**src/rtl/dpram_pkg.sv**
```systemverilog
// Shared constants and helpers for the dpram_sync dual-port RAM.
package dpram_pkg;

  // Per-port write modes: what dout shows for an access that writes.
  localparam int WRITE_FIRST = 0;
  localparam int READ_FIRST  = 1;
  localparam int NO_CHANGE   = 2;

  // Widest word the lane-merge helper supports.
  localparam int MAX_DW = 256;

  // Merge new_word into old_word on every byte lane whose enable bit is set.
  // Callers zero-extend to MAX_DW and truncate the result back to their width.
  function automatic logic [MAX_DW-1:0] byte_merge(
    input logic [MAX_DW-1:0] old_word,
    input logic [MAX_DW-1:0] new_word,
    input logic [MAX_DW-1:0] we_lanes,
    input int                bw
  );
    logic [MAX_DW-1:0] res;
    for (int i = 0; i < MAX_DW; i++) begin
      res[i] = we_lanes[i / bw] ? new_word[i] : old_word[i];
    end
    return res;
  endfunction

endpackage

```
**src/rtl/dpram_port.sv**
```systemverilog
// One read port of dpram_sync: write-mode data selection, valid generation
// and the optional second output register stage.
module dpram_port
  import dpram_pkg::*;
#(
  parameter int                  DATAWIDTH = 8,
  parameter int                  MODE      = WRITE_FIRST,
  parameter int                  OUT_REG   = 0,
  parameter logic [DATAWIDTH-1:0] INIT_VAL = '0
) (
  input  logic                 clk,
  input  logic                 rst_n,
  input  logic                 en,
  input  logic                 we_any,
  input  logic [DATAWIDTH-1:0] old_word,
  input  logic [DATAWIDTH-1:0] new_word,
  output logic [DATAWIDTH-1:0] dout,
  output logic                 valid
);

  logic [DATAWIDTH-1:0] s1_data_q, s1_data_d;
  logic                 s1_valid_q, s1_valid_d;

  // First stage: pick pre-write or post-write word according to the mode.
  // NOTE: every variable gets a default at the top of an always_comb, so no
  // path through the block can leave it unassigned and infer a latch.
  always_comb begin
    s1_data_d  = s1_data_q;
    s1_valid_d = 1'b0;
    if (en) begin
      if (!we_any) begin
        s1_data_d  = old_word;
        s1_valid_d = 1'b1;
      end else begin
        case (MODE)
          READ_FIRST: begin
            s1_data_d  = old_word;
            s1_valid_d = 1'b1;
          end
          NO_CHANGE: begin
            s1_data_d  = s1_data_q;
            s1_valid_d = 1'b0;
          end
          default: begin
            s1_data_d  = new_word;
            s1_valid_d = 1'b1;
          end
        endcase
      end
    end
  end

  // First-stage registers; reset discards anything in flight.
  // NOTE: sequential state is updated with <= only, so every flop samples the
  // pre-edge value of every other flop regardless of process ordering.
  always_ff @(posedge clk or negedge rst_n) begin
    if (!rst_n) begin
      s1_data_q  <= INIT_VAL;
      s1_valid_q <= 1'b0;
    end else begin
      s1_data_q  <= s1_data_d;
      s1_valid_q <= s1_valid_d;
    end
  end

  if (OUT_REG != 0) begin : g_out_reg
    logic [DATAWIDTH-1:0] s2_data_q, s2_data_d;
    logic                 s2_valid_q, s2_valid_d;

    // Second stage simply follows the first, keeping throughput at one per cycle.
    always_comb begin
      s2_data_d  = s1_data_q;
      s2_valid_d = s1_valid_q;
    end

    // Second-stage registers.
    always_ff @(posedge clk or negedge rst_n) begin
      if (!rst_n) begin
        s2_data_q  <= INIT_VAL;
        s2_valid_q <= 1'b0;
      end else begin
        s2_data_q  <= s2_data_d;
        s2_valid_q <= s2_valid_d;
      end
    end

    assign dout  = s2_data_q;
    assign valid = s2_valid_q;
  end else begin : g_no_out_reg
    assign dout  = s1_data_q;
    assign valid = s1_valid_q;
  end

endmodule

```
**src/rtl/dpram_sync.sv**
```systemverilog
// Single-clock true dual-port RAM with byte enables, per-port write modes,
// optional output register, collision and out-of-range detection.
module dpram_sync
  import dpram_pkg::*;
#(
  parameter int                   ADDRWIDTH    = 4,
  parameter int                   DATAWIDTH    = 8,
  parameter int                   BYTEWIDTH    = 8,
  parameter int                   DEPTH        = 16,
  parameter int                   WRITE_MODE_A = WRITE_FIRST,
  parameter int                   WRITE_MODE_B = WRITE_FIRST,
  parameter int                   OUT_REG      = 0,
  parameter logic [DATAWIDTH-1:0] INIT_VAL     = '0
) (
  input  logic                           clk,
  input  logic                           rst_n,
  input  logic                           ena,
  input  logic                           enb,
  input  logic [DATAWIDTH/BYTEWIDTH-1:0] wea,
  input  logic [DATAWIDTH/BYTEWIDTH-1:0] web,
  input  logic [ADDRWIDTH-1:0]           addra,
  input  logic [ADDRWIDTH-1:0]           addrb,
  input  logic [DATAWIDTH-1:0]           dina,
  input  logic [DATAWIDTH-1:0]           dinb,
  output logic [DATAWIDTH-1:0]           douta,
  output logic [DATAWIDTH-1:0]           doutb,
  output logic                           valida,
  output logic                           validb,
  output logic                           collision,
  output logic                           err_oob
);

  localparam int NB = DATAWIDTH / BYTEWIDTH;
  localparam logic [ADDRWIDTH:0] DEPTH_L = (ADDRWIDTH + 1)'(DEPTH);

  if ((DATAWIDTH % BYTEWIDTH) != 0 || DEPTH < 1 || DEPTH > (1 << ADDRWIDTH) ||
      DATAWIDTH > MAX_DW) begin : g_bad_cfg
    $fatal(1, "dpram_sync: inconsistent DATAWIDTH/BYTEWIDTH/DEPTH/ADDRWIDTH");
  end

  logic [DATAWIDTH-1:0] mem [DEPTH];

  logic                 oob_a, oob_b, wr_a, wr_b, same_addr;
  logic [NB-1:0]        web_eff;
  logic [DATAWIDTH-1:0] old_a, old_b, base_a, word_a, word_b, final_b;
  logic                 collision_q, collision_d;
  logic                 err_oob_q, err_oob_d;

  // Address checks, cross-port arbitration and the merged words to store.
  always_comb begin
    oob_a     = {1'b0, addra} >= DEPTH_L;
    oob_b     = {1'b0, addrb} >= DEPTH_L;
    wr_a      = ena && (|wea) && !oob_a;
    wr_b      = enb && (|web) && !oob_b;
    same_addr = ena && enb && (addra == addrb);
    old_a     = oob_a ? '0 : mem[addra];
    old_b     = oob_b ? '0 : mem[addrb];
    // On a shared address A owns every lane it enables; B keeps the rest.
    web_eff   = (same_addr && wr_a) ? (web & ~wea) : web;
    word_b    = old_b;
    if (wr_b) begin
      word_b = DATAWIDTH'(byte_merge(MAX_DW'(old_b), MAX_DW'(dinb), MAX_DW'(web_eff), BYTEWIDTH));
    end
    base_a = (same_addr && wr_b) ? word_b : old_a;
    word_a = base_a;
    if (wr_a) begin
      word_a = DATAWIDTH'(byte_merge(MAX_DW'(base_a), MAX_DW'(dina), MAX_DW'(wea), BYTEWIDTH));
    end
    final_b     = same_addr ? word_a : word_b;
    collision_d = same_addr && ((|wea) || (|web));
    err_oob_d   = err_oob_q || (ena && oob_a) || (enb && oob_b);
  end

  // Storage array; on a shared address both ports store the same merged word.
  // NOTE: the array has no reset branch on purpose: contents survive rst_n and
  // a reset on a RAM would prevent mapping it onto block memory.
  always_ff @(posedge clk) begin
    if (wr_b) mem[addrb] <= final_b;
    if (wr_a) mem[addra] <= word_a;
  end

  // Collision pulse and sticky out-of-range flag.
  always_ff @(posedge clk or negedge rst_n) begin
    if (!rst_n) begin
      collision_q <= 1'b0;
      err_oob_q   <= 1'b0;
    end else begin
      collision_q <= collision_d;
      err_oob_q   <= err_oob_d;
    end
  end

  assign collision = collision_q;
  assign err_oob   = err_oob_q;

  dpram_port #(
    .DATAWIDTH(DATAWIDTH), .MODE(WRITE_MODE_A), .OUT_REG(OUT_REG), .INIT_VAL(INIT_VAL)
  ) u_port_a (
    .clk(clk), .rst_n(rst_n), .en(ena), .we_any(|wea),
    .old_word(old_a), .new_word(word_a), .dout(douta), .valid(valida)
  );

  dpram_port #(
    .DATAWIDTH(DATAWIDTH), .MODE(WRITE_MODE_B), .OUT_REG(OUT_REG), .INIT_VAL(INIT_VAL)
  ) u_port_b (
    .clk(clk), .rst_n(rst_n), .en(enb), .we_any(|web),
    .old_word(old_b), .new_word(final_b), .dout(doutb), .valid(validb)
  );

endmodule

```
**config.mk**
```make
export PLATFORM = asap7
export DESIGN_NAME = dpram_sync
export DESIGN_NICKNAME = d
export VERILOG_FILES = /design/src/rtl/dpram_pkg.sv /design/src/rtl/dpram_port.sv /design/src/rtl/dpram_sync.sv
export SDC_FILE = /design/constraint.sdc
export NUM_CORES = 1
export LEC_CHECK = 0
export BUFFER_PORTS_ARGS = -buffer_cell BUFx2_ASAP7_75t_R
export CAP_MARGIN = 15
export CELL_PAD_IN_SITES_DETAIL_PLACEMENT = 0
export CELL_PAD_IN_SITES_GLOBAL_PLACEMENT = 2
export CORE_UTILIZATION = 41
export CORNER = TC
export DETAILED_ROUTE_END_ITERATION = 8
export PLACE_DENSITY_LB_ADDON = 0.2
export SKIP_CTS_REPAIR_TIMING = 1
export SYNTH_ARGS = -nofsm -noshare
export SYNTH_HDL_FRONTEND = slang
export SYNTH_SLANG_ARGS = --single-unit
```
**constraint.sdc**
```tcl
# times in ps, capacitances in fF
create_clock -name clk -period 410 [get_ports clk]
set_clock_uncertainty 5 [all_clocks]
set_input_delay 20.5 -clock clk [delete_from_list [all_inputs] [get_ports clk]]
set_output_delay 20.5 -clock clk [all_outputs]
set_load 1 [all_outputs]
```
* After elaboration in Yosys (flattened, before gate mapping)
Memory sizes are Yosys's and may differ from the RTL's.
Index checks and enable logic that the tools add are counted.
** Operators by class
- Reduce and logical (&&, ||, !) cells :: 8
- Mux-type cells :: 29
- Eq/ne operators :: 1
- Bitwise gates (word level) :: 2
** Operators with widths (number)
- $mux W8 :: 6
- $mux W1 :: 23
- $logic_and A1 B1 Y1 :: 7
- $eq A4 B4 Y1 :: 1
- $and A1 B1 Y1 :: 1
- $logic_or A1 B1 Y1 :: 1
- $not A1 Y1 :: 1
** Word-level totals
- Bits in writable memories :: 128
- Output and inout port bits :: 20
- Word-level logic and storage cells :: 46
- Memories kept :: 1
- Bits of input ports :: 30
- Bits in registers :: 19
** Memories
- mem :: depth 16, width 8, rd ports 2, clocked after memory_dff 0, wr ports 2, RTL line dpram_sync.sv:41 : logic [DATAWIDTH-1:0] mem [DEPTH];

* Longest topological paths before layout
- Depth after elaboration :: 11
- Mapped depth :: 13
- Gate-level depth less buffers :: 8

* By module
From an unflattened synthesis, not the netlist that was laid out.
** Unflattened totals
- Cell total of the unflattened synthesis :: 1184
- Area, all modules :: 140.857 µm²
** Modules (own cells, without submodules)
- dpram_sync :: area each 126.656 µm², instances 1, sequential area each 37.704 µm², cells an instance 1076
- dpram_port :: area each 7.100 µm², instances 2, sequential area each 3.412 µm², cells an instance 54

* Worst setup path before layout
No wires, ideal clock.
- Kind :: in2reg
- Start :: input addrb[2]
- End :: memory mem[12][7]
- Required time :: 399.1 ps
- Slack :: 71.5 ps
- Data arrival time :: 327.6 ps
- Buffers on the path :: 3
- Cell stages on the path :: 11
- Setup time :: 5.9 ps
- Cells stage by stage :: BUFx6f > OR2x2 > AO221x1 > OR3x2 > OR3x2 > OA22x2 > AO221x1 > BUFx6f > BUFx12f > AND3x1 > OA22x2
** RTL lines
- from (decl) :: RTL line dpram_sync.sv:22 : input logic [ADDRWIDTH-1:0] addrb,
- to (decl) :: RTL line dpram_sync.sv:41

==> reports/results.ini <==
[synth]
postSynthCellCount = 1308
ys_async_sr_fraction_pct = 12.9
avgSynthCellArea_um2 = 0.120
yosysWarningCount = 1
yosysTopAreaCell = DFFHQNx1
synth_area_leaders = DFFHQNx1, OA22x2, OA211x2, NAND2x1, AO21x1
synth_cell_types = 27
synth_area_um2 = 157
synth-seq-area-share_pct = 28.4
yosysMostFrequentCell = NAND2x1
ys.flop_type = DFFHQNx1
ys_ff_latch = 147
yosysTopAreaCellShare_pct = 23.8
synth_common_cells = NAND2x1, AO21x1, OA22x2

[global_routing]
grt_pass1_vias = 11200
grt_pass1_wl_um = 7710
grtUsageTotal_pct = 14.4
grt_remaining_overflow = 0
grt_max_degree = 45

[hold_path]
hp-start = dina[6]
min_delay_path_depth = 4
min_to = u_port_a.dout[6]$_DFFE_PN0P_
hold_path.class = primary input to flop

[critical_path]
required_ps = 487
rr_worst_depth = 9
r2r_setup_slack_ps = 53
reg2reg_from = mem[3][2]$_DFFE_PP_
worstSetupEndpointType = flop
startpoint = mem[3][2]$_DFFE_PP_
rr_endpoint = mem[0][2]$_DFFE_PP_
path_class = flop to flop
startpoint_type = flop
critPathArrivalTime_ps = 433
cp_max_fo = 13

[power]
p_per_area_nw_per_um2 = 10400
peakVddDrop_v = 0.00323
leakagePower_nw = 138

[die]
die_w_um = 21.5
die_area_um2 = 464
die_h_um = 21.5
core_area_um2 = 379
io_pins = 50
start_util_pct = 41.3
fp-row-count = 72

[timing]
final.setup.tns_ps = 0
rsz0062_at_grt = no
finalMaxSlewViolations = 0
period_needed_ps = 357
hold_viol = 0
period_share_pct = 87.0
tightest_slew_ps = 177
holdWs_ps = 3.50
max_freq_ghz = 2.81
slew_headroom_pct = 44.7
setup_violations = 0

[layout]
fillCellCount = 2011
antenna_cells = 0
syn_to_final_growth_pct = 7.09
final_cells = 1515
fin_nets = 1388
layout-drive-gt1-share_pct = 39.4

[routing]
wirelength_um = 5660
via_per_inst = 9.06
firstDrtPassIters = 4
dr_wl_m3_um = 2650
wl_per_cell_um = 3.74
first_iter_violations = 482
drc_errors = 0
wl_m4_um = 717
antenna_left = 0
routed-via-count = 13700
wl_m2_um = 2120

[cts]
clk_latency_ps = 90
cts-root-buf = BUFx4
clock_sinks = 147
htreeDepth = 4
cts_tree = done
clkTransAtPathRegs_ps = 17
clk_path_buf_depth = 2
cts_buffers = 17

[place]
dp_cells = 1459
gp_congestion = 0.641
hpwlAfterDp_um = 3830
port_buffers = 48

[job]
drv_cap = 0

[run_status]
status = completed

area by class of cell:
type                    instances  area [um^2]  share of cell area, %
clock buffers                  26         4.91                   2.93
clock inverters                 6        0.437                  0.261
inverters                     142         6.21                   3.71
multi-input cells             906         95.0                   56.7
flip-flops and latches        147         44.5                   26.6
well taps                     144         4.20                   2.51
tie cells                      20        0.875                  0.522
repair buffers                124         11.5                   6.85
how the worst max path moves through the flow:
stage / to / slack (ps)
2_1_floorplan: mem[12][7]$_DFFE_PP_ / 71
5_1_grt: mem[2][2]$_DFFE_PP_ / 48
3_5_place_dp: u_port_b.dout[0]$_DFFE_PN0P_ / 21
6_report: mem[0][2]$_DFFE_PP_ / 53
3_3_place_gp: mem[1][2]$_DFFE_PP_ / 23
4_1_cts: mem[2][2]$_DFFE_PP_ / 57
metrics by stage:
stage | power, mW | utilization, % | setup slack, ps | instance area (um^2)
floorplan | 1.21 | - | 71.5 | 157
global placement | 1.31 | 42.4 | 23.4 | 161
detailed placement | 1.31 | 42.4 | 20.7 | 161
CTS | 1.73 | 43.8 | 57.3 | 166
global route | 1.78 | 44.2 | 48.1 | 168
finish | 1.74 | 44.2 | 53.5 | 168
logic make-up after synthesis:
logic type             after synthesis  synth area share [%]
AO/OA/AOI/OAI                      500                  37.9
XOR/XNOR                             1                 0.102
buffers and inverters              253                  10.8
flip-flops                         147                  28.4
other                                2                0.0559
AND/OR/NAND/NOR                    405                  22.7
registers in the layout, summed over array words and instances (netlist names):
name,cells
u_port_a.valid,1
u_port_b.valid,1
u_port_b.dout,8
mem,128
collision,1
u_port_a.dout,8
layout by cell type (no fill, tap or decap), types with 3 or more instances in the layout:
| cell type | Yosys | routed |
|---|---|---|
| OR3x2 | 3 | 3 |
| BUFx6f | 12 | 14 |
| DFFASRHQNx1 | 19 | 19 |
| OR3x1 | 29 | 29 |
| NOR2x1 | 26 | 26 |
| INVx1 | 142 | 142 |
| OA33x2 | 32 | 32 |
| AND3x1 | 139 | 139 |
| OAI21x1 | 24 | 24 |
| OA21x2 | 17 | 17 |
| AND2x2 | 34 | 34 |
| INVx3 | 0 | 6 |
| NAND2x1 | 148 | 148 |
| BUFx24 | 0 | 3 |
| TIEHIx1 | 1 | 19 |
| BUFx10 | 0 | 19 |
| BUFx4f | 5 | 6 |
| OR2x2 | 25 | 25 |
| BUFx2 | 84 | 70 |
| BUFx3 | 2 | 35 |
| OA211x2 | 128 | 128 |
| AO221x1 | 9 | 9 |
| DFFHQNx1 | 128 | 128 |
| BUFx4 | 0 | 3 |
| OA22x2 | 144 | 144 |
| AO21x1 | 145 | 145 |
report_power, final:
group          switching, mW  leakage (nW)  internal, mW
Clock                  0.181          7.64         0.247
Sequential            0.0887          32.8         0.611
Combinational          0.279          97.1         0.332
per-layer routing:
metal / GRT usage, % / part of all wire (%)
M2: 33.4 / 37
M3: 28.0 / 47
M4: 5.21 / 13
M5: 4.01 / 3.1
M6: 0 / 0
M7: 0 / 0
worst max-delay path, cell delays in order, from the launching register on:
cell and delay (ps):
DFFHQNx1 66, NAND2x1 14, OA211x2 39, OA33x2 48
AND2x2 27, OA22x2 26, AO221x1 31, BUFx3 32
AND3x1 24, OA22x2 25
Power figures use the tool's default switching activity.
